## src/rtl/word_fetch_assembler.sv

```systemverilog
// Fetches one aligned 32-bit word from a byte-wide memory as four MOV/MOC handshakes.
// It assembles the bytes and then pulses le_o so the downstream register captures word_o.
module word_fetch_assembler #(
  parameter int ADDR_WIDTH = 32,
  parameter bit BIG_ENDIAN = 1'b1,
  parameter int MAX_WAIT   = 15
) (
  input  logic                  clk,
  input  logic                  rst_n,
  input  logic                  start_i,
  input  logic [ADDR_WIDTH-1:0] addr_i,
  output logic [ADDR_WIDTH-1:0] mem_addr_o,
  output logic                  mov_o,
  input  logic                  moc_i,
  input  logic [7:0]            mem_data_i,
  output logic [31:0]           word_o,
  output logic                  le_o,
  output logic                  busy_o,
  output logic                  err_o
);

  localparam int WW = (MAX_WAIT > 1) ? $clog2(MAX_WAIT + 1) : 1;
  localparam logic [WW-1:0] WAIT_LAST = WW'((MAX_WAIT > 0) ? (MAX_WAIT - 1) : 0);

  typedef enum logic [2:0] {IDLE, REQ, REL, DONE, ERR} state_t;

  state_t                  state_q;
  logic [1:0]              cnt_q;
  logic [WW-1:0]           wait_q;
  logic [31:0]             asm_q;
  logic [31:0]             asm_d;
  logic [31:0]             word_q;
  logic [ADDR_WIDTH-1:0]   mem_addr_q;
  logic                    mov_q;
  logic                    le_q;
  logic                    busy_q;
  logic                    err_q;
  logic [1:0]              lane;
  logic                    timeout;

  // Big-endian puts the first byte fetched in the top lane (3 - cnt == ~cnt).
  assign lane    = BIG_ENDIAN ? ~cnt_q : cnt_q;
  assign timeout = (MAX_WAIT != 0) && (wait_q == WAIT_LAST);

  always_comb begin
    asm_d = asm_q;
    asm_d[{lane, 3'b000} +: 8] = mem_data_i;
  end

  always_ff @(posedge clk or negedge rst_n) begin
    if (!rst_n) begin
      state_q    <= IDLE;
      cnt_q      <= '0;
      wait_q     <= '0;
      asm_q      <= '0;
      word_q     <= '0;
      mem_addr_q <= '0;
      mov_q      <= 1'b0;
      le_q       <= 1'b0;
      busy_q     <= 1'b0;
      err_q      <= 1'b0;
    end else begin
      case (state_q)
        IDLE: begin
          if (start_i) begin
            busy_q <= 1'b1;
            if (addr_i[1:0] == 2'b00) begin
              mem_addr_q <= addr_i;
              cnt_q      <= '0;
              wait_q     <= '0;
              mov_q      <= 1'b1;
              state_q    <= REQ;
            end else begin
              err_q   <= 1'b1;
              state_q <= ERR;
            end
          end
        end
        REQ: begin
          if (moc_i) begin
            asm_q   <= asm_d;
            mov_q   <= 1'b0;
            wait_q  <= '0;
            state_q <= REL;
          end else if (timeout) begin
            mov_q   <= 1'b0;
            err_q   <= 1'b1;
            state_q <= ERR;
          end else begin
            wait_q <= wait_q + 1'b1;
          end
        end
        REL: begin
          if (!moc_i) begin
            if (cnt_q != 2'd3) begin
              cnt_q      <= cnt_q + 2'd1;
              mem_addr_q <= mem_addr_q + 1'b1;
              wait_q     <= '0;
              mov_q      <= 1'b1;
              state_q    <= REQ;
            end else begin
              word_q  <= asm_q;
              le_q    <= 1'b1;
              state_q <= DONE;
            end
          end else if (timeout) begin
            err_q   <= 1'b1;
            state_q <= ERR;
          end else begin
            wait_q <= wait_q + 1'b1;
          end
        end
        DONE: begin
          le_q    <= 1'b0;
          busy_q  <= 1'b0;
          state_q <= IDLE;
        end
        ERR: begin
          err_q   <= 1'b0;
          mov_q   <= 1'b0;
          busy_q  <= 1'b0;
          state_q <= IDLE;
        end
        default: state_q <= IDLE;
      endcase
    end
  end

  assign mem_addr_o = mem_addr_q;
  assign mov_o      = mov_q;
  assign word_o     = word_q;
  assign le_o       = le_q;
  assign busy_o     = busy_q;
  assign err_o      = err_q;

endmodule
```

## config.mk

```make
export PLATFORM = ihp-sg13g2
export DESIGN_NAME = word_fetch_assembler
export DESIGN_NICKNAME = d
export VERILOG_FILES = /design/src/rtl/word_fetch_assembler.sv
export SDC_FILE = /design/constraint.sdc
export NUM_CORES = 1
export LEC_CHECK = 0
export CAP_MARGIN = 30
export CORE_MARGIN = 17
export CORE_UTILIZATION = 67
export DETAILED_ROUTE_END_ITERATION = 8
export DONT_BUFFER_PORTS = 1
export GPL_TIMING_DRIVEN = 1
export PLACE_DENSITY = 0.88
export SLEW_MARGIN = 15
export SYNTH_ARGS = -nofsm -noshare
export SYNTH_HDL_FRONTEND = slang
export SYNTH_SLANG_ARGS = --single-unit
```

## constraint.sdc

```tcl
create_clock -name clk -period 3.32 [get_ports clk]
set_input_delay 0.332 -clock clk [delete_from_list [all_inputs] [get_ports clk]]
set_output_delay 0.332 -clock clk [all_outputs]
set_load 0.02 [all_outputs]
```

## ihp-sg13g2_excerpts/config.mk

```make
# Excerpt of ihp-sg13g2/config.mk
# A value set with ?= is a default, which the design's own settings replace.
export DONT_USE_CELLS += \
sg13g2_lgcp_1 \
sg13g2_sighold \
sg13g2_slgcp_1 \
sg13g2_dfrbp_2
export CORE_MARGIN ?= 17.5
export PLACE_DENSITY ?= 0.65
export MIN_ROUTING_LAYER    ?= Metal2
export MAX_ROUTING_LAYER    ?= Metal5
```

## ihp-sg13g2_excerpts/tech.lef

```lef
# Excerpt of ihp-sg13g2/lef/sg13g2_tech.lef
LAYER Metal2
  TYPE ROUTING ;
  DIRECTION VERTICAL ;
  PITCH 0.48 ;
  WIDTH 0.20 ;
END Metal2
LAYER Metal3
  TYPE ROUTING ;
  DIRECTION HORIZONTAL ;
  PITCH 0.42 ;
  WIDTH 0.20 ;
END Metal3
LAYER Metal4
  TYPE ROUTING ;
  DIRECTION VERTICAL ;
  PITCH 0.48 ;
  WIDTH 0.20 ;
END Metal4
LAYER Metal5
  TYPE ROUTING ;
  DIRECTION HORIZONTAL ;
  PITCH 0.42 ;
  WIDTH 0.20 ;
END Metal5
# Excerpt of ihp-sg13g2/lef/sg13g2_stdcell.lef
SITE CoreSite
  CLASS CORE ;
  SIZE 0.48 BY 3.78 ;
END CoreSite
```

## ihp-sg13g2_excerpts/setRC.tcl

```tcl
# Excerpt of ihp-sg13g2/setRC.tcl
# Resistance in kohm and capacitance in pF, per um of wire. Final timing uses extracted values instead.
set_layer_rc -layer Metal2 -resistance 2.53519E-03 -capacitance 1.69121E-04
set_layer_rc -layer Metal3 -resistance 1.54329E-03 -capacitance 1.82832E-04
set_layer_rc -layer Metal4 -resistance 6.31424E-04 -capacitance 1.66454E-04
set_layer_rc -layer Metal5 -resistance 6.84051E-04 -capacitance 8.57431E-05
set_wire_rc -signal -resistance 2.07259E-03 -capacitance 1.73072E-04
set_wire_rc -clock -resistance 2.48603E-03 -capacitance 1.44812E-04
```

## ihp-sg13g2_excerpts/cells.lib

```liberty
/* Excerpt of the cell library that the flow read, with its values unchanged. It holds, for a
   selection of cell families, the type with the most instances after synthesis of run 1. Some cells
   of the worst setup path after synthesis of run 1 are included. Delay tables are given for some
   arcs of that path, cut to the rows and columns near its slews and loads. Of an arc's conditions,
   only those that set its delay on the path are kept. The other tables are samples, cut to their
   first index points. Other cells, attributes and tables are omitted. */
/* ihp-sg13g2/lib/sg13g2_stdcell_typ_1p20V_25C.lib */
library (sg13g2_stdcell_typ_1p20V_25C) {
  delay_model : table_lookup;
  capacitive_load_unit (1,pf);
  leakage_power_unit : "1pW";
  time_unit : "1ns";
  voltage_unit : "1V";
  nom_temperature : 25;
  nom_voltage : 1.2;
  operating_conditions (sg13g2_stdcell_typ_1p20V_25C) {
    process : 1;
    temperature : 25;
    voltage : 1.2;
  }
  power_lut_template (POWER_7x7ds1) {
    variable_1 : input_transition_time;
    variable_2 : total_output_net_capacitance;
  }
  lu_table_template (TIMING_DELAY_7x7ds1) {
    variable_1 : input_net_transition;
    variable_2 : total_output_net_capacitance;
  }
  power_lut_template (passive_POWER_7x1ds1) {
    variable_1 : input_transition_time;
  }
  cell (sg13g2_a221oi_1) {
    area : 14.5152;
    pin (Y) {
      direction : "output";
      function : "!((A1*A2)+(B1*B2)+C1)";
      timing () {
        related_pin : "A2";
        timing_sense : negative_unate;
        timing_type : combinational;
        when : "(A1 * B1 * !B2 * !C1)";
        cell_rise (TIMING_DELAY_7x7ds1) {
          index_1 ("0.0186, 0.0966");
          index_2 ("0.001, 0.0234, 0.039");
          values ( \
            "0.118621, 0.318279, 0.455509", \
            "0.148888, 0.349803, 0.48724" \
          );
        }
      }
    }
    pin (A1) {
      direction : "input";
      capacitance : 0.00296655;
      rise_capacitance : 0.00294125;
      fall_capacitance : 0.00299185;
    }
    pin (A2) {
      direction : "input";
      capacitance : 0.00300247;
      rise_capacitance : 0.00305076;
      fall_capacitance : 0.00295419;
    }
    pin (B1) {
      direction : "input";
      capacitance : 0.00292453;
      rise_capacitance : 0.00291621;
      fall_capacitance : 0.00293285;
    }
    pin (B2) {
      direction : "input";
      capacitance : 0.00302059;
      rise_capacitance : 0.00308525;
      fall_capacitance : 0.00295594;
    }
    pin (C1) {
      direction : "input";
      capacitance : 0.0028559;
      rise_capacitance : 0.00293337;
      fall_capacitance : 0.00277843;
    }
  }
  cell (sg13g2_buf_8) {
    area : 23.5872;
    pin (X) {
      direction : "output";
      function : "A";
      timing () {
        related_pin : "A";
        timing_sense : positive_unate;
        timing_type : combinational;
        cell_rise (TIMING_DELAY_7x7ds1) {
          index_1 ("0.0186, 0.0966, 0.174");
          index_2 ("0.001, 0.1872, 0.312");
          values ( \
            "0.0558704, 0.128711, 0.172578", \
            "0.0936785, 0.167695, 0.211413", \
            "0.118276, 0.194256, 0.23788" \
          );
        }
      }
    }
    pin (A) {
      direction : "input";
      capacitance : 0.00856578;
      rise_capacitance : 0.00870885;
      fall_capacitance : 0.00842272;
    }
  }
  cell (sg13g2_dfrbpq_1) {
    area : 48.9888;
    cell_leakage_power : 510.516;
    pin (Q) {
      direction : "output";
      function : "IQ";
    }
    pin (CLK) {
      direction : "input";
      capacitance : 0.00276968;
      rise_capacitance : 0.00296935;
      fall_capacitance : 0.00253673;
      internal_power () {
        rise_power (passive_POWER_7x1ds1) {
          index_1 ("0.0186, 0.0966");
          values ( \
            "0.0110468, 0.0106605" \
          );
        }
      }
    }
    pin (D) {
      direction : "input";
      capacitance : 0.00141962;
      rise_capacitance : 0.00140953;
      fall_capacitance : 0.00142972;
    }
    pin (RESET_B) {
      direction : "input";
      capacitance : 0.00508666;
      rise_capacitance : 0.00509659;
      fall_capacitance : 0.00507838;
    }
    ff (IQ,IQN) {
      clear : "RESET_B'";
      clocked_on : "CLK";
      next_state : "D";
    }
  }
  cell (sg13g2_mux2_1) {
    area : 18.144;
    cell_leakage_power : 246.339;
    pin (X) {
      direction : "output";
      function : "(!S*A0)+(S*A1)";
      internal_power () {
        related_pin : "S";
        rise_power (POWER_7x7ds1) {
          index_1 ("0.0186, 0.0966, 0.174");
          index_2 ("0.001, 0.0234");
          values ( \
            "0.00907677, 0.00945737", \
            "0.00898543, 0.00934673", \
            "0.00895423, 0.00924473" \
          );
        }
      }
    }
    pin (A0) {
      direction : "input";
      capacitance : 0.00278055;
      rise_capacitance : 0.00282301;
      fall_capacitance : 0.00273808;
    }
    pin (A1) {
      direction : "input";
      capacitance : 0.00288461;
      rise_capacitance : 0.0029269;
      fall_capacitance : 0.00284232;
    }
    pin (S) {
      direction : "input";
      capacitance : 0.00505031;
      rise_capacitance : 0.00509659;
      fall_capacitance : 0.00500403;
    }
  }
  cell (sg13g2_nand4_1) {
    area : 10.8864;
    pin (Y) {
      direction : "output";
      function : "!(A*B*C*D)";
      timing () {
        related_pin : "B";
        timing_sense : negative_unate;
        timing_type : combinational;
        cell_fall (TIMING_DELAY_7x7ds1) {
          index_1 ("0.0186, 0.0966, 0.174");
          index_2 ("0.001, 0.0234");
          values ( \
            "0.0712232, 0.249198", \
            "0.0971045, 0.281225", \
            "0.115536, 0.311595" \
          );
        }
      }
    }
    pin (A) {
      direction : "input";
      capacitance : 0.00287103;
      rise_capacitance : 0.00290247;
      fall_capacitance : 0.00283958;
    }
    pin (B) {
      direction : "input";
      capacitance : 0.00301034;
      rise_capacitance : 0.00310698;
      fall_capacitance : 0.00291369;
    }
    pin (C) {
      direction : "input";
      capacitance : 0.00302907;
      rise_capacitance : 0.00313842;
      fall_capacitance : 0.00291972;
    }
    pin (D) {
      direction : "input";
      capacitance : 0.00299934;
      rise_capacitance : 0.00312127;
      fall_capacitance : 0.00287742;
    }
  }
  cell (sg13g2_nor3_2) {
    area : 16.3296;
    pin (Y) {
      direction : "output";
      function : "!(A+B+C)";
      timing () {
        related_pin : "A";
        timing_sense : negative_unate;
        timing_type : combinational;
        cell_rise (TIMING_DELAY_7x7ds1) {
          index_1 ("0.174, 0.3294");
          index_2 ("0.001, 0.0468");
          values ( \
            "0.109775, 0.323608", \
            "0.128533, 0.362803" \
          );
        }
      }
    }
    pin (A) {
      direction : "input";
      capacitance : 0.00575969;
      rise_capacitance : 0.00569391;
      fall_capacitance : 0.00582547;
    }
    pin (B) {
      direction : "input";
      capacitance : 0.0057518;
      rise_capacitance : 0.00575015;
      fall_capacitance : 0.00575344;
    }
    pin (C) {
      direction : "input";
      capacitance : 0.00557185;
      rise_capacitance : 0.00574315;
      fall_capacitance : 0.00540054;
    }
  }
  cell (sg13g2_o21ai_1) {
    area : 9.072;
    cell_leakage_power : 126.64;
    pin (Y) {
      direction : "output";
      function : "!((A1+A2)*B1)";
    }
    pin (A1) {
      direction : "input";
      capacitance : 0.00337155;
      rise_capacitance : 0.00346418;
      fall_capacitance : 0.00327892;
    }
    pin (A2) {
      direction : "input";
      capacitance : 0.0033406;
      rise_capacitance : 0.00352754;
      fall_capacitance : 0.00315366;
    }
    pin (B1) {
      direction : "input";
      capacitance : 0.00320963;
      rise_capacitance : 0.00329962;
      fall_capacitance : 0.00311964;
    }
  }
}
```

# Yosys cells after proc, flatten, opt, wreduce, memory -nomap -nowiden
# Cells that the tools add are included.
# Widths: inputs -> output; s select.
[totals] mem_bits_ro=0 latchBits=0 wordCells=94 input_bits=44 out_inout_bits=68 ff_bits=109 ram_bits=0 memories=0
[op_classes] bitwise=3 mul=0 magnitude_cmp=0 reduce_logical=16 muxes=43 addsub=4 n_shift=2 eq_ne=16 div_mod_pow=0
[op_table] operator="$mux 32" count=4
[op_table] operator="$pmux 32 s2" count=1
[op_table] operator="$add 32x1->32 const B" count=1
[op_table] operator="$bwmux 32" count=1
[op_table] operator="$shift 8x7->32 const A" count=1
[op_table] operator="$shiftx 8x7->32" count=1
[op_table] operator="$mux 4" count=6
[op_table] operator="$ne 2x2->1 const B" count=9
[op_table] operator="$mux 3" count=5
[op_table] operator="$mux 1" count=14
[op_table] operator="$pmux 4 s3" count=1
[op_table] operator="$mux 2" count=5
[op_table] operator="$reduce_and 5->1" count=2
[op_table] operator="$pmux 3 s3" count=1
[op_table] operator="$pmux 1 s4" count=2
[op_table] operator="$neg 5->7" count=1
[op_table] operator="$eq 3x2->1 const B" count=2
[op_table] operator="$ne 3x3->1 const B" count=2
[op_table] operator="$reduce_and 3->1" count=2
[op_table] operator="$reduce_and 6->1" count=1
[op_table] operator="$reduce_bool 2->1" count=3
[op_table] operator="$add 4x1->4 const B" count=1
[op_table] operator="$eq 4x4->1 const B" count=1
[op_table] operator="$pmux 1 s2" count=2
[op_table] operator="13 further kinds" count=15

# Depth between registers and ports, before layout
# Gate-level depths: netlist of run 1.
[logic_depth] ltp_word=4 ltp_mapped=9 ltp_nobuf=5

# Least setup slack after synthesis of run 1
# OpenSTA, ideal clock, no wires.
[synth_timing] path_kind="register to register" start="register mem_addr_q[1] (netlist: mem_addr_o[1])" end="register mem_addr_q[26] (netlist: mem_addr_o[26])" t_arrival_ns=1.286 required_ns=3.182 synth_period_minus_slack_ns=1.424 path_stages_with_launch=8 n_path_buf=2 setup_ns=0.138 setup_slack_ns=1.896 path_cell_list="dfrbpq_1 > buf_8 > and4_1 > buf_8 > nand4_1 > nor3_2 > nand3_1 > a221oi_1"
[synth_between] elab_chain_cells=4
[synth_rtl] item="start: declaration" line="33" rtl="logic [ADDR_WIDTH-1:0] mem_addr_q;"
[synth_rtl] item="start signal: assignment" line="68" rtl="mem_addr_q <= addr_i;"
[synth_rtl] item="start signal: assignment" line="97" rtl="mem_addr_q <= mem_addr_q + 1'b1;"
[synth_rtl] item="$add 32x1->32" line="97"
[synth_rtl] item="$mux 32" line="95" rtl="if (cnt_q != 2'd3) begin"
[synth_rtl] item="$mux 32" line="94" rtl="if (!moc_i) begin"
[synth_rtl] item="$pmux 32 s2" line="63" rtl="case (state_q)"
# No other way between the ends. The select of a mux whose other input is x is not followed.
# A chain may end at the register's enable or synchronous reset.

# Final worst setup path of run 1
[layout_timing] start="register state_q[0]" end="register mem_addr_q[27] (netlist: mem_addr_o[27])"
[layout_between] elab_chain_cells=3 word_cells_on_any_way=9 classes_between="5 x eq/ne; 1 x mux; 3 x reduce/logical"
[layout_rtl] item="start: declaration" line="27" rtl="state_t state_q;"
[layout_rtl] item="start signal: assignment" line="52" rtl="state_q <= IDLE;"
[layout_rtl] item="start signal: assignment" line="72" rtl="state_q <= REQ;"
[layout_rtl] item="start signal: assignment" line="75" rtl="state_q <= ERR;"
[layout_rtl] item="$eq 3x2->1 / $logic_not 3->1 (equally long branches)" line="63"
[layout_rtl] item="$ne 2x2->1 (no line) / $reduce_bool 2->1 (equally long branches)"
[layout_rtl] item="$reduce_and 5->1 (no line)"
# Parallel ways exist; a longest one is shown, timed or not.

# The excerpt's cells in the synthesized netlist of run 1
[synth_cells_by_type] cell="dfrbpq_1" count=109 total_area_um2=5339.8
[synth_cells_by_type] cell="mux2_1" count=66 total_area_um2=1197.5
[synth_cells_by_type] cell="o21ai_1" count=45 total_area_um2=408.2
[synth_cells_by_type] cell="nand4_1" count=16 total_area_um2=174.2
[synth_cells_by_type] cell="a221oi_1" count=15 total_area_um2=217.7
[synth_cells_by_type] cell="buf_8" count=3 total_area_um2=70.8
[synth_cells_by_type] cell="nor3_2" count=1 total_area_um2=16.3
[synth_cells_by_type] cell="types not in the excerpt (23)" count=253 total_area_um2=2247.6
[synth_cells_by_type] cell="all cells" count=508 total_area_um2=9672.1

# Slew, load and delay along the worst setup path after synthesis of run 1
# OpenSTA, ideal clock, no wires.
[synth_path_start] path_kind="register to register" launch_clk_at_ns=0.0000
[synth_path_arcs] cell="dfrbpq_1" arc="CLK to Q" edge_in_out="rise to rise" input_transition_ns=0.0000 fanout=2 output_load_pF=0.0287 arc_delay_ns=0.2272
[synth_path_arcs] cell="buf_8" arc="A to X" edge_in_out="rise to rise" input_transition_ns=0.1244 fanout=7 output_load_pF=0.0198 arc_delay_ns=0.1100
[synth_path_arcs] cell="and4_1" arc="B to X" edge_in_out="rise to rise" input_transition_ns=0.0284 fanout=1 output_load_pF=0.0087 arc_delay_ns=0.1599
[synth_path_arcs] cell="buf_8" arc="A to X" edge_in_out="rise to rise" input_transition_ns=0.0617 fanout=8 output_load_pF=0.0251 arc_delay_ns=0.0863
[synth_path_arcs] cell="nand4_1" arc="B to Y" edge_in_out="rise to fall" input_transition_ns=0.0279 fanout=4 output_load_pF=0.0153 arc_delay_ns=0.1885
[synth_path_arcs] cell="nor3_2" arc="A to Y" edge_in_out="fall to rise" input_transition_ns=0.2096 fanout=10 output_load_pF=0.0297 arc_delay_ns=0.2511
[synth_path_arcs] cell="nand3_1" arc="C to Y" edge_in_out="rise to fall" input_transition_ns=0.2269 fanout=1 output_load_pF=0.0030 arc_delay_ns=0.1216
[synth_path_arcs] cell="a221oi_1" arc="A2 to Y" edge_in_out="fall to rise" input_transition_ns=0.0674 fanout=1 output_load_pF=0.0014 arc_delay_ns=0.1412
[synth_path_end] t_arrival_ns=1.2858 required_ns=3.1818 setup_slack_ns=1.8960

==> metrics.txt, run 1 <==
# TYPE chip_impl_metric gauge
chip_impl_metric{name="routed_vias",unit=""} 3927
chip_impl_metric{name="synth.ff_latch_count",unit=""} 109
chip_impl_metric{name="setup-violations-final",unit=""} 0
chip_impl_metric{name="ys.warnings.count",unit=""} 1
chip_impl_metric{name="num-nets-final",unit=""} 562
chip_impl_info{name="most_instantiated_library_cell_after_synthesis",value="sg13g2_dfrbpq_1"} 1
chip_impl_metric{name="postLayoutCellArea",unit="mm2"} 0.00995
chip_impl_info{name="synth.cells.most_frequent",value="sg13g2_dfrbpq_1, sg13g2_mux2_1, sg13g2_o21ai_1"} 1
chip_impl_info{name="yosys.area.top_type",value="sg13g2_dfrbpq_1"} 1
chip_impl_metric{name="cellLeakagePower",unit="uW"} 0.314
chip_impl_metric{name="taps",unit=""} 0
chip_impl_metric{name="drt-wirelength-per-cell",unit="um"} 33.9
chip_impl_metric{name="detailedRoute.firstIterationViolations",unit=""} 259
chip_impl_info{name="outcome",value="complete, but fails checks"} 1
chip_impl_info{name="violations",value="fanout limit"} 1
chip_impl_metric{name="top_level_ports",unit=""} 112
chip_impl_info{name="tritoncts_clock_tree",value="done"} 1
chip_impl_metric{name="critPathArrivalTime",unit="ns"} 2.19
chip_impl_metric{name="routed_wl",unit="mm"} 17.6
chip_impl_info{name="criticalPathCategory",value="flip-flop to flip-flop"} 1
chip_impl_metric{name="clk_path_buf_depth",unit=""} 2
chip_impl_metric{name="detailed_place_hpwl",unit="mm"} 12.9
chip_impl_metric{name="overflow",unit=""} 0
chip_impl_metric{name="layout-drive-gt1-share",unit="%"} 4.05
chip_impl_info{name="rr_startpoint",value="state_q[0]"} 1
chip_impl_metric{name="dr.pass1.iters",unit=""} 5
chip_impl_metric{name="postCtsHoldBufs",unit=""} 0
chip_impl_metric{name="wl_metal2",unit="mm"} 9.18
chip_impl_metric{name="slew_headroom",unit="%"} 71.6
chip_impl_metric{name="worstMarginPinSlew",unit="ns"} 0.713
chip_impl_metric{name="power-per-cell-area",unit="mW/mm2"} 374
chip_impl_metric{name="tns",unit="ns"} 0
chip_impl_info{name="worstPathCellList",value="buf_1 -> nor3_1 -> nand3_1 -> nand2_1 -> buf_1 -> buf_1 -> nand3_1 -> a221oi_1"} 1
chip_impl_metric{name="worst_skew_pair.late_latency",unit="ns"} 0.33
chip_impl_metric{name="cts-resized-gates",unit=""} 0
chip_impl_metric{name="floorplan.die.width",unit="um"} 154
chip_impl_metric{name="fmaxAchievable",unit="GHz"} 0.498
chip_impl_metric{name="dieHeight",unit="um"} 154
chip_impl_metric{name="wire_length_of_the_first_global_routing_pass",unit="mm"} 27.3
chip_impl_metric{name="ff_latch_area",unit="mm2"} 0.00534
chip_impl_metric{name="clock_skew",unit="ns"} 0.00426
chip_impl_metric{name="grt_antenna_before_repair",unit=""} 0
chip_impl_metric{name="synth_area_per_cell",unit="um2"} 19.0
chip_impl_info{name="rsz0062_at_grt",value="false"} 1
chip_impl_metric{name="synth_cell_type_count",unit=""} 30
chip_impl_metric{name="worstPathRequired",unit="ns"} 3.51
chip_impl_metric{name="syn_nets",unit=""} 552
chip_impl_metric{name="layout_worst_path_cycle_share",unit="%"} 60.5
chip_impl_metric{name="finalHoldViolations",unit=""} 0
chip_impl_metric{name="critical-path-max-stage-delay",unit="ns"} 0.32
chip_impl_metric{name="post_synthesis_instance_area",unit="mm2"} 0.00967
chip_impl_metric{name="layout_min_cycle_time",unit="ns"} 2.01
chip_impl_info{name="critPathMostFrequentCell",value="sg13g2_buf_1"} 1
chip_impl_metric{name="routed-wl-metal3",unit="mm"} 7.71
chip_impl_metric{name="finalWeightedCongestion",unit=""} 0.550
chip_impl_metric{name="grt_max_degree",unit=""} 110
chip_impl_metric{name="max_cap_violations",unit=""} 0
chip_impl_metric{name="cts.clk_slew.worst_paths",unit="ns"} 0.04
chip_impl_metric{name="htreeDepth",unit=""} 4
chip_impl_metric{name="number_of_max_fanout_violations_in_the_final_report",unit=""} 1
chip_impl_metric{name="post-synth-top-area-fraction",unit="%"} 55.2
chip_impl_metric{name="initial_core_util",unit="%"} 69.1
chip_impl_info{name="cpMaxStageDelayCell",value="sg13g2_nand3_1"} 1
chip_impl_info{name="holdCritPathClass",value="input port to asynchronous set/reset pin"} 1
chip_impl_metric{name="die_area",unit="mm2"} 0.0238
chip_impl_info{name="ys_dominant_reg_cell",value="sg13g2_dfrbpq_1"} 1
chip_impl_metric{name="antenna_violating_nets_post_route",unit=""} 0
chip_impl_metric{name="placed_cell_area",unit="mm2"} 0.00955
chip_impl_info{name="critPathLaunchType",value="flip-flop"} 1
chip_impl_metric{name="synth-seq-area-share",unit="%"} 55.2
chip_impl_metric{name="post-route-drc-count",unit=""} 0
chip_impl_metric{name="total_area_of_multi_input_combinational_cells",unit="mm2"} 0.00387
chip_impl_metric{name="metal4_length",unit="um"} 666
chip_impl_metric{name="grtUsageTotal",unit="%"} 10.1
chip_impl_metric{name="first_global_vias",unit=""} 3934
chip_impl_metric{name="critical_path.max_fanout",unit=""} 8
chip_impl_info{name="cts.root.buffer_cell",value="sg13g2_buf_4"} 1
chip_impl_metric{name="row_count",unit=""} 31
chip_impl_metric{name="antenna_cells",unit=""} 0
chip_impl_metric{name="numClockSinks",unit=""} 109
chip_impl_metric{name="power.ir.vdd_worst",unit="V"} 0.00586
chip_impl_metric{name="number_of_pins_exceeding_their_max_slew_limit_in_the_final_report",unit=""} 0
chip_impl_metric{name="cts.repair_timing.setup_buffer_count",unit=""} 0
chip_impl_metric{name="post_synth_inst_count",unit=""} 508
chip_impl_info{name="critical_path.endpoint_type",value="flip-flop"} 1
chip_impl_metric{name="core_region_area",unit="mm2"} 0.0140
chip_impl_info{name="synth_area_leaders",value="sg13g2_dfrbpq_1, sg13g2_mux2_1, sg13g2_o21ai_1"} 1
chip_impl_metric{name="area.growth.synth_to_final",unit="%"} 2.91
chip_impl_metric{name="totalPowerFinal",unit="uW"} 3720
chip_impl_metric{name="avgViaCountPerCell",unit=""} 7.57
chip_impl_metric{name="filler_cell_count",unit=""} 586
chip_impl_metric{name="number_of_buffers_added_by_the_clock_tree_synthesis_step",unit=""} 17
chip_impl_info{name="critical_path.startpoint",value="state_q[0]"} 1
chip_impl_metric{name="portBuffers",unit=""} 0
==> per-stage QoR <==
stage,worst slack (ns),hold WS (ns),util [%],cells
after global placement,1.51,0.290,68.2,499
after CTS,1.37,0.100,71.1,519
after detailed placement,1.36,0.305,68.2,499
after global routing,1.06,0.0719,71.1,519
after floorplan,1.90,0.294,-,508
final,1.31,0.0990,71.1,519
==> state kept, by name, summed over array words and instances (netlist names) <==
signal	cells
mem_addr_o	32
wait_q	4
err_o	1
busy_o	1
le_o	1
asm_q	32
state_q	3
cnt_q	2
mov_o	1
word_o	32
==> layer usage <==
metal | global-route usage, % | share of wire [%] | vias up
Metal2 | 25.9 | 52 | 1848
Metal4 | 0 | 3.8 | 4
Metal5 | 0 | 0.27 | -
Metal1 | - | - | 1933
Metal3 | 15.5 | 44 | 142
==> final cells by class <==
class	instances	area share, %
Timing Repair Buffer	30	2.19
Clock inverter	3	0.164
Clock buffer	17	3.94
Inverter	21	1.15
Multi-Input combinational cell	339	38.9
Sequential cell	109	53.6
==> worst max-delay path: cells and delay by family, from the launching register on <==
family / cells / cell delay, ns
AND/OR/NAND/NOR: 4 / 0.96
AO/OA/AOI/OAI: 1 / 0.16
buffers and inverters: 3 / 0.55
flip-flops: 1 / 0.20
==> worst paths after layout <==
check,endpoint,slack [ns],depth (start not counted)
setup / recovery,mem_addr_o[27],1.31,8
hold / removal,mem_addr_o[16],0.1,0
setup reg to reg,mem_addr_o[27],1.31,8
hold reg to reg,le_o,0.31,1
max in group asynchronous,word_o[23],3.08,0
min in group clk,mem_addr_o[25],0.12,2
==> cell usage in the layout (no fill, tap or decap) <==
master,n
sg13g2_a21o_1,7
sg13g2_a21oi_1,21
sg13g2_a221oi_1,15
sg13g2_a22oi_1,12
sg13g2_and2_1,14
sg13g2_and3_1,6
sg13g2_and4_1,12
sg13g2_buf_1,30
sg13g2_buf_4,1
sg13g2_buf_8,16
sg13g2_dfrbpq_1,109
sg13g2_inv_1,24
sg13g2_mux2_1,66
sg13g2_nand2_1,24
sg13g2_nand2b_1,11
sg13g2_nand3_1,21
sg13g2_nand3b_1,2
sg13g2_nand4_1,16
sg13g2_nor2_1,35
sg13g2_nor2_2,1
sg13g2_nor2b_1,3
sg13g2_nor3_1,11
sg13g2_nor3_2,1
sg13g2_nor4_1,3
sg13g2_nor4_2,2
sg13g2_o21ai_1,45
sg13g2_or2_1,8
sg13g2_or3_1,1
sg13g2_or4_1,1
sg13g2_xnor2_1,1
==> cells by family (layout without fill, tap and decap cells) <==
family	count (synthesis)	count (layout)	synth area share, %
XOR/XNOR	1	1	0.150
flip-flops	109	109	55.2
buffers and inverters	60	71	4.75
AND/OR/NAND/NOR	172	172	16.8
multiplexers	66	66	12.4
AO/OA/AOI/OAI	100	100	10.7
==> power breakdown <==
part,internal (uW),switching [uW]
logic,232,280
registers,2200,345
clock network,366,300
(Power assumes the default switching activity.)
==> run 2, diff against run 1 <==
Settings changed: CORE_UTILIZATION 67 to 62, PLACE_DENSITY 0.88 to 0.82.
Clock period 3.32 ns to 2 ns, I/O delays scaled along.
==> metrics.txt, run 2 (same netlist as run 1, synthesis figures left out) <==
# TYPE chip_impl_metric gauge
chip_impl_metric{name="worstMarginPinSlew",unit="ns"} 0.433
chip_impl_metric{name="power-per-cell-area",unit="mW/mm2"} 601
chip_impl_metric{name="core_region_area",unit="mm2"} 0.0150
chip_impl_metric{name="grt_max_degree",unit=""} 106
chip_impl_info{name="criticalPathCategory",value="flip-flop to flip-flop"} 1
chip_impl_metric{name="filler_cell_count",unit=""} 658
chip_impl_metric{name="postLayoutCellArea",unit="mm2"} 0.0103
chip_impl_metric{name="placed_cell_area",unit="mm2"} 0.00957
chip_impl_metric{name="layout-drive-gt1-share",unit="%"} 4.24
chip_impl_metric{name="metal4_length",unit="um"} 577
chip_impl_metric{name="routed-wl-metal3",unit="mm"} 8.13
chip_impl_metric{name="dr.pass1.iters",unit=""} 4
chip_impl_metric{name="max_cap_violations",unit=""} 0
chip_impl_metric{name="row_count",unit=""} 32
chip_impl_metric{name="overflow",unit=""} 0
chip_impl_info{name="critical_path.endpoint_type",value="flip-flop"} 1
chip_impl_info{name="critical_path.startpoint",value="mem_addr_o[1]"} 1
chip_impl_metric{name="number_of_buffers_added_by_the_clock_tree_synthesis_step",unit=""} 17
chip_impl_metric{name="critical_path.max_fanout",unit=""} 8
chip_impl_metric{name="ff_latch_area",unit="mm2"} 0.00534
chip_impl_metric{name="detailed_place_hpwl",unit="mm"} 13.0
chip_impl_info{name="rsz0062_at_grt",value="false"} 1
chip_impl_metric{name="clk_path_buf_depth",unit=""} 2
chip_impl_metric{name="portBuffers",unit=""} 0
chip_impl_metric{name="layout_worst_path_cycle_share",unit="%"} 81.9
chip_impl_metric{name="floorplan.die.width",unit="um"} 159
chip_impl_metric{name="reg2regPathDepth",unit=""} 5
chip_impl_metric{name="layout_min_cycle_time",unit="ns"} 1.64
chip_impl_metric{name="area.growth.synth_to_final",unit="%"} 6.72
chip_impl_info{name="tritoncts_clock_tree",value="done"} 1
chip_impl_metric{name="slew_headroom",unit="%"} 82.7
chip_impl_metric{name="number_of_max_fanout_violations_in_the_final_report",unit=""} 2
chip_impl_metric{name="routed_vias",unit=""} 3968
chip_impl_metric{name="grtUsageTotal",unit="%"} 9.44
chip_impl_metric{name="grt_antenna_before_repair",unit=""} 0
chip_impl_metric{name="post-route-drc-count",unit=""} 0
chip_impl_metric{name="cts.clk_slew.worst_paths",unit="ns"} 0.04
chip_impl_metric{name="fin_worst_hold_slack",unit="ns"} -0.0194
chip_impl_metric{name="routed_wl",unit="mm"} 18.0
chip_impl_info{name="rr_startpoint",value="mem_addr_o[1]"} 1
chip_impl_metric{name="first_global_vias",unit=""} 3938
chip_impl_metric{name="taps",unit=""} 0
chip_impl_metric{name="num-nets-final",unit=""} 586
chip_impl_metric{name="numClockSinks",unit=""} 109
chip_impl_info{name="outcome",value="complete, but fails checks"} 1
chip_impl_metric{name="dieHeight",unit="um"} 159
chip_impl_metric{name="initial_core_util",unit="%"} 64.3
chip_impl_metric{name="antenna_violating_nets_post_route",unit=""} 0
chip_impl_metric{name="worstPathRequired",unit="ns"} 2.20
chip_impl_metric{name="top_level_ports",unit=""} 112
chip_impl_metric{name="number_of_pins_exceeding_their_max_slew_limit_in_the_final_report",unit=""} 0
chip_impl_info{name="holdCritPathClass",value="input port to asynchronous set/reset pin"} 1
chip_impl_info{name="violations",value="hold timing, fanout limit"} 1
chip_impl_metric{name="drt-wirelength-per-cell",unit="um"} 33.1
chip_impl_metric{name="power.ir.vdd_worst",unit="V"} 0.00968
chip_impl_info{name="cts.root.buffer_cell",value="sg13g2_buf_4"} 1
chip_impl_metric{name="finalHoldViolations",unit=""} 25
chip_impl_info{name="final_common_cell",value="sg13g2_dfrbpq_1"} 1
chip_impl_metric{name="total_area_of_multi_input_combinational_cells",unit="mm2"} 0.00387
chip_impl_info{name="layout.cells.most_common_list",value="sg13g2_dfrbpq_1, sg13g2_mux2_1, sg13g2_o21ai_1"} 1
chip_impl_metric{name="setup-violations-final",unit=""} 0
chip_impl_metric{name="worst_skew_pair.late_latency",unit="ns"} 0.34
chip_impl_metric{name="fmaxAchievable",unit="GHz"} 0.610
chip_impl_metric{name="cts-resized-gates",unit=""} 0
chip_impl_metric{name="tns",unit="ns"} 0
chip_impl_metric{name="clock_skew",unit="ns"} 0.00756
chip_impl_metric{name="cellLeakagePower",unit="uW"} 0.359
chip_impl_metric{name="die_area",unit="mm2"} 0.0253
chip_impl_metric{name="wire_length_of_the_first_global_routing_pass",unit="mm"} 27.9
chip_impl_metric{name="antenna_cells",unit=""} 0
chip_impl_metric{name="postLayoutCoreUtil",unit="%"} 68.6
chip_impl_metric{name="critPathArrivalTime",unit="ns"} 1.84
chip_impl_info{name="critPathLaunchType",value="flip-flop"} 1
chip_impl_metric{name="detailedRoute.firstIterationViolations",unit=""} 275
chip_impl_metric{name="finalWeightedCongestion",unit=""} 0.561
chip_impl_metric{name="htreeDepth",unit=""} 4
chip_impl_metric{name="avgViaCountPerCell",unit=""} 7.31
chip_impl_metric{name="wl_metal2",unit="mm"} 9.26
[run 2: cell types whose count changed in the layout (fill, tap and decap cells not counted)]
cell | previous run | this run
sg13g2_dlygate4sd3_1 | 0 | 21
sg13g2_buf_2 | 0 | 2
sg13g2_buf_1 | 30 | 31
[run 2: cell type report]
cell class                      instances  area share [%]
Inverter                               21            1.11
Sequential cell                       109            51.7
Multi-Input combinational cell        339            37.5
Clock buffer                           17            3.80
Clock inverter                          3           0.158
Timing Repair Buffer                   54            5.68
[run 2: final timing paths]
check                           slack, ns              to
worst max-delay path                 0.36  mem_addr_o[31]
worst min-delay path                -0.02  mem_addr_o[21]
worst max register to register       0.36  mem_addr_o[31]
worst min register to register       0.32      word_o[14]
max in group asynchronous            1.23   mem_addr_o[9]
min in group clk                     0.02      state_q[0]
[run 2: worst max-delay path, stage by stage, from the launching register on]
cell,delay (ns)
sg13g2_dfrbpq_1,0.30
sg13g2_nand4_1,0.33
sg13g2_nor4_2,0.41
sg13g2_nand4_1,0.23
sg13g2_nor2_1,0.13
sg13g2_a221oi_1,0.11
[run 2: through the flow]
stage | instances | total power (uW) | setup WS (ns)
6_report | 543 | 6210 | 0.362
5_1_grt | 543 | 6460 | 0.191
4_1_cts | 539 | 6210 | 0.404
3_5_place_dp | 502 | 5080 | 0.405
3_3_place_gp | 502 | 5030 | 0.456
2_1_floorplan | 508 | 4810 | 0.576
[run 2: what timing repair did]
item                      4_1_cts  5_1_grt
setup buffers                   0        0
hold endpoints to repair       43       18
hold buffers                   17        4
[run 2: report_power, final]
group	total (uW)	switching (uW)	internal, uW
combinational	867	460	408
clock	1110	506	608
sequential	4230	575	3650
[run 2: metal layers]
layer	up-vias	part of all wire [%]	global-route usage (%)
Metal3	119	45	14.7
Metal5	-	0	0
Metal2	1865	52	24.2
Metal4	0	3.2	0.0178
Metal1	1984	-	-
==> run 3, diff against run 2 <==
Settings changed: ABC_AREA set to 1, CORE_UTILIZATION 62 to 61, PLACE_DENSITY 0.82 to 0.81.
Clock period 2 ns to 1.6 ns, I/O delays scaled along.
==> metrics.txt, run 3 <==
# TYPE chip_impl_metric gauge
chip_impl_info{name="outcome",value="complete, but fails checks"} 1
chip_impl_info{name="violations",value="fanout limit, setup timing"} 1
chip_impl_metric{name="wire_length_of_the_first_global_routing_pass",unit="mm"} 29.3
chip_impl_metric{name="dieHeight",unit="um"} 157
chip_impl_metric{name="layout_min_cycle_time",unit="ns"} 2.39
chip_impl_metric{name="setup-violations-final",unit=""} 16
chip_impl_metric{name="avgViaCountPerCell",unit=""} 6.41
chip_impl_metric{name="power-per-cell-area",unit="mW/mm2"} 862
chip_impl_metric{name="drt-wirelength-per-cell",unit="um"} 29.4
chip_impl_info{name="yosys.area.top_type",value="sg13g2_dfrbpq_1"} 1
chip_impl_metric{name="post_synth_inst_count",unit=""} 523
chip_impl_metric{name="top_level_ports",unit=""} 112
chip_impl_metric{name="taps",unit=""} 0
chip_impl_metric{name="synth-seq-area-share",unit="%"} 58.3
chip_impl_metric{name="core_region_area",unit="mm2"} 0.0143
chip_impl_metric{name="number_of_buffers_added_by_the_clock_tree_synthesis_step",unit=""} 17
chip_impl_metric{name="switching_pwr",unit="uW"} 2580
chip_impl_metric{name="grtUsageTotal",unit="%"} 10.5
chip_impl_metric{name="worstPathRequired",unit="ns"} 1.81
chip_impl_metric{name="routed_vias",unit=""} 4124
chip_impl_info{name="layout.cells.most_common_list",value="sg13g2_dfrbpq_1, sg13g2_o21ai_1, sg13g2_buf_1"} 1
chip_impl_metric{name="postLayoutCoreUtil",unit="%"} 75.1
chip_impl_metric{name="area.growth.synth_to_final",unit="%"} 17.1
chip_impl_metric{name="row_count",unit=""} 31
chip_impl_info{name="synth_area_leaders",value="sg13g2_dfrbpq_1, sg13g2_o21ai_1, sg13g2_mux2_1"} 1
chip_impl_info{name="critical_path.endpoint_type",value="flip-flop"} 1
chip_impl_metric{name="detailedRoute.firstIterationViolations",unit=""} 280
chip_impl_metric{name="post-route-drc-count",unit=""} 0
chip_impl_metric{name="tns",unit="ns"} -7.65
chip_impl_metric{name="numClockSinks",unit=""} 109
chip_impl_metric{name="layout_worst_path_cycle_share",unit="%"} 149
chip_impl_info{name="synth_comb_area_leader",value="compound AO/OA/AOI/OAI gates"} 1
chip_impl_info{name="ys_dominant_reg_cell",value="sg13g2_dfrbpq_1"} 1
chip_impl_info{name="critPathLaunchType",value="flip-flop"} 1
chip_impl_metric{name="cts.clk_slew.worst_paths",unit="ns"} 0.04
chip_impl_metric{name="swShare",unit="%"} 27.9
chip_impl_metric{name="post-synth-top-area-fraction",unit="%"} 58.3
chip_impl_metric{name="synth_simple_gate_area_share",unit="%"} 13.7
chip_impl_info{name="cts.root.buffer_cell",value="sg13g2_buf_4"} 1
chip_impl_metric{name="critical_path.max_fanout",unit=""} 3
chip_impl_metric{name="overflow",unit=""} 0
chip_impl_info{name="final_common_cell",value="sg13g2_dfrbpq_1"} 1
chip_impl_metric{name="layout-drive-gt1-share",unit="%"} 11.2
chip_impl_metric{name="finalWeightedCongestion",unit=""} 0.497
chip_impl_metric{name="htreeDepth",unit=""} 4
chip_impl_metric{name="initial_core_util",unit="%"} 64.1
chip_impl_metric{name="antenna_cells",unit=""} 0
chip_impl_metric{name="slew_headroom",unit="%"} 84.6
chip_impl_metric{name="dr.pass1.iters",unit=""} 4
chip_impl_info{name="synth.cells.most_frequent",value="sg13g2_dfrbpq_1, sg13g2_o21ai_1, sg13g2_nand2_1"} 1
chip_impl_metric{name="grt_max_degree",unit=""} 110
chip_impl_metric{name="synth_compound_gate_area_share",unit="%"} 14.3
chip_impl_metric{name="routed_wl",unit="mm"} 18.9
chip_impl_metric{name="synth.ff_latch_count",unit=""} 109
chip_impl_metric{name="die_area",unit="mm2"} 0.0245
chip_impl_metric{name="reg2regPathDepth",unit=""} 18
chip_impl_metric{name="grt_antenna_before_repair",unit=""} 0
chip_impl_metric{name="synthMuxAreaShare",unit="%"} 6.34
chip_impl_info{name="tritoncts_clock_tree",value="done"} 1
chip_impl_info{name="most_instantiated_library_cell_after_synthesis",value="sg13g2_dfrbpq_1"} 1
chip_impl_metric{name="worst_skew_pair.late_latency",unit="ns"} 0.34
chip_impl_metric{name="post_synth_xor_area_fraction",unit="%"} 1.27
chip_impl_metric{name="portBuffers",unit=""} 0
chip_impl_metric{name="cellLeakagePower",unit="uW"} 0.303
chip_impl_metric{name="antenna_violating_nets_post_route",unit=""} 0
chip_impl_metric{name="number_of_max_fanout_violations_in_the_final_report",unit=""} 3
chip_impl_metric{name="max_cap_violations",unit=""} 0
chip_impl_metric{name="critPathArrivalTime",unit="ns"} 2.60
chip_impl_metric{name="fmaxAchievable",unit="GHz"} 0.419
chip_impl_metric{name="ys.warnings.count",unit=""} 1
chip_impl_info{name="rsz0062_at_grt",value="true"} 1
chip_impl_metric{name="cellInternalPower",unit="uW"} 6670
chip_impl_metric{name="clock_skew",unit="ns"} 0.00650
chip_impl_metric{name="clkPwrFrac",unit="%"} 16.5
chip_impl_metric{name="finalHoldViolations",unit=""} 0
chip_impl_metric{name="floorplan.die.width",unit="um"} 157
chip_impl_metric{name="detailed_place_hpwl",unit="mm"} 13.1
chip_impl_metric{name="num-nets-final",unit=""} 674
chip_impl_metric{name="synth_cell_type_count",unit=""} 27
chip_impl_info{name="criticalPathCategory",value="flip-flop to flip-flop"} 1
chip_impl_metric{name="number_of_pins_exceeding_their_max_slew_limit_in_the_final_report",unit=""} 0
chip_impl_metric{name="post_synthesis_instance_area",unit="mm2"} 0.00916
chip_impl_metric{name="pwr-share-seq",unit="%"} 60.2
chip_impl_metric{name="syn_nets",unit=""} 567
chip_impl_metric{name="worstMarginPinSlew",unit="ns"} 0.387
chip_impl_metric{name="combPwrFrac",unit="%"} 23.4
chip_impl_metric{name="min_delay_path_depth",unit=""} 3
chip_impl_metric{name="clk_path_buf_depth",unit=""} 2
chip_impl_metric{name="post-route-worst-setup-slack",unit="ns"} -0.789
chip_impl_info{name="holdCritPathClass",value="input port to flip-flop"} 1
chip_impl_metric{name="first_global_vias",unit=""} 4272
chip_impl_metric{name="synth_area_per_cell",unit="um2"} 17.5
chip_impl_metric{name="power.ir.vdd_worst",unit="V"} 0.0119
==> run 3: changes by cell type in the layout (fill, tap and decap cells not counted), sizes merged, moves of 12 or more <==
cell    before  now
buf         50  126
nand2       24   71
o21ai       45   87
inv         24   64
mux2        66   32
a221oi      15    0
and2        14    1
and4        12    0
==> run 3: through the flow <==
step	hold WS [ns]	worst slack, ns	instance area, um2	instances	total power, uW
2_1_floorplan	0.257	-0.780	9170	523	6820
4_1_cts	-0.0649	-0.572	10600	652	9120
3_3_place_gp	0.278	-0.475	9680	583	7440
5_1_grt	0.00245	-1.00	10700	643	9700
3_5_place_dp	0.282	-0.576	9680	583	7570
6_report	0.0149	-0.789	10700	643	9250
==> run 3: final timing paths <==
path                               startpoint        endpoint  slack (ns)
worst max-delay path            mem_addr_o[1]  mem_addr_o[29]       -0.79
worst min-delay path               addr_i[10]  mem_addr_o[10]        0.01
worst max register to register  mem_addr_o[1]  mem_addr_o[29]       -0.79
worst min register to register      asm_q[26]       asm_q[26]        0.29
max in group asynchronous               rst_n   mem_addr_o[6]        1.46
min in group asynchronous               rst_n  mem_addr_o[10]        0.02
==> run 3: cell type report <==
cell class                 instances  area [um2]
sequential                       109        5350
clock buffer                      29         479
timing repair buffer             113        1220
inverter                          61         345
fill                             569        3560
multi-input combinational        328        3320
clock inverter                     3        16.3
==> run 3: routing by layer <==
metal / up-vias / global-route usage (%) / routed length, um
Metal2: 1928 / 27.5 / 10200
Metal4: 0 / 0.428 / 809
Metal5: - / 0 / 0
Metal3: 131 / 15.5 / 7900
Metal1: 2065 / - / -
==> run 3: repair_timing <==
item,in CTS,in global routing
endpoints found under the hold margin,112,80
endpoints found under the setup margin,14,56
pin swaps,4,13
setup buffers,39,12
gates cloned,0,0
hold buffers,15,3
gates resized for setup,4,30
==> run 3: kinds of logic (layout without fill, tap and decap cells) <==
kind of cell,Yosys count,after routing
AOI/OAI and AO/OA,138,138
muxes,32,32
and+or+nand+nor,150,150
buffers and inverters,86,206
DFF,109,109
xor gates and xnor gates,8,8
==> run 3: critical path: stages (launching register included) <==
cell and delay, ns:
sg13g2_dfrbpq_2 0.19, sg13g2_nand2_2 0.06, sg13g2_nor3_2 0.10, sg13g2_nand4_1 0.11, sg13g2_buf_2 0.11, sg13g2_nor3_2 0.09, sg13g2_nand4_1 0.16, sg13g2_nor3_2 0.11
sg13g2_nand4_1 0.17, sg13g2_nor3_2 0.13, sg13g2_nand3_1 0.17, sg13g2_nor3_2 0.18, sg13g2_nand2_2 0.09, sg13g2_nor2_2 0.10, sg13g2_buf_1 0.10, sg13g2_nand4_1 0.19
sg13g2_nand3_1 0.09, sg13g2_nand2_1 0.06, sg13g2_o21ai_1 0.04
==> run 3: power by group through the flow <==
stage	Clock (uW)	Combinational (uW)	Sequential [uW]
finish	1520	2160	5560
global placement	0	1880	5560
floorplan	0	1210	5610
detailed placement	0	1980	5590
global route	1640	2420	5640
CTS	1540	2020	5550
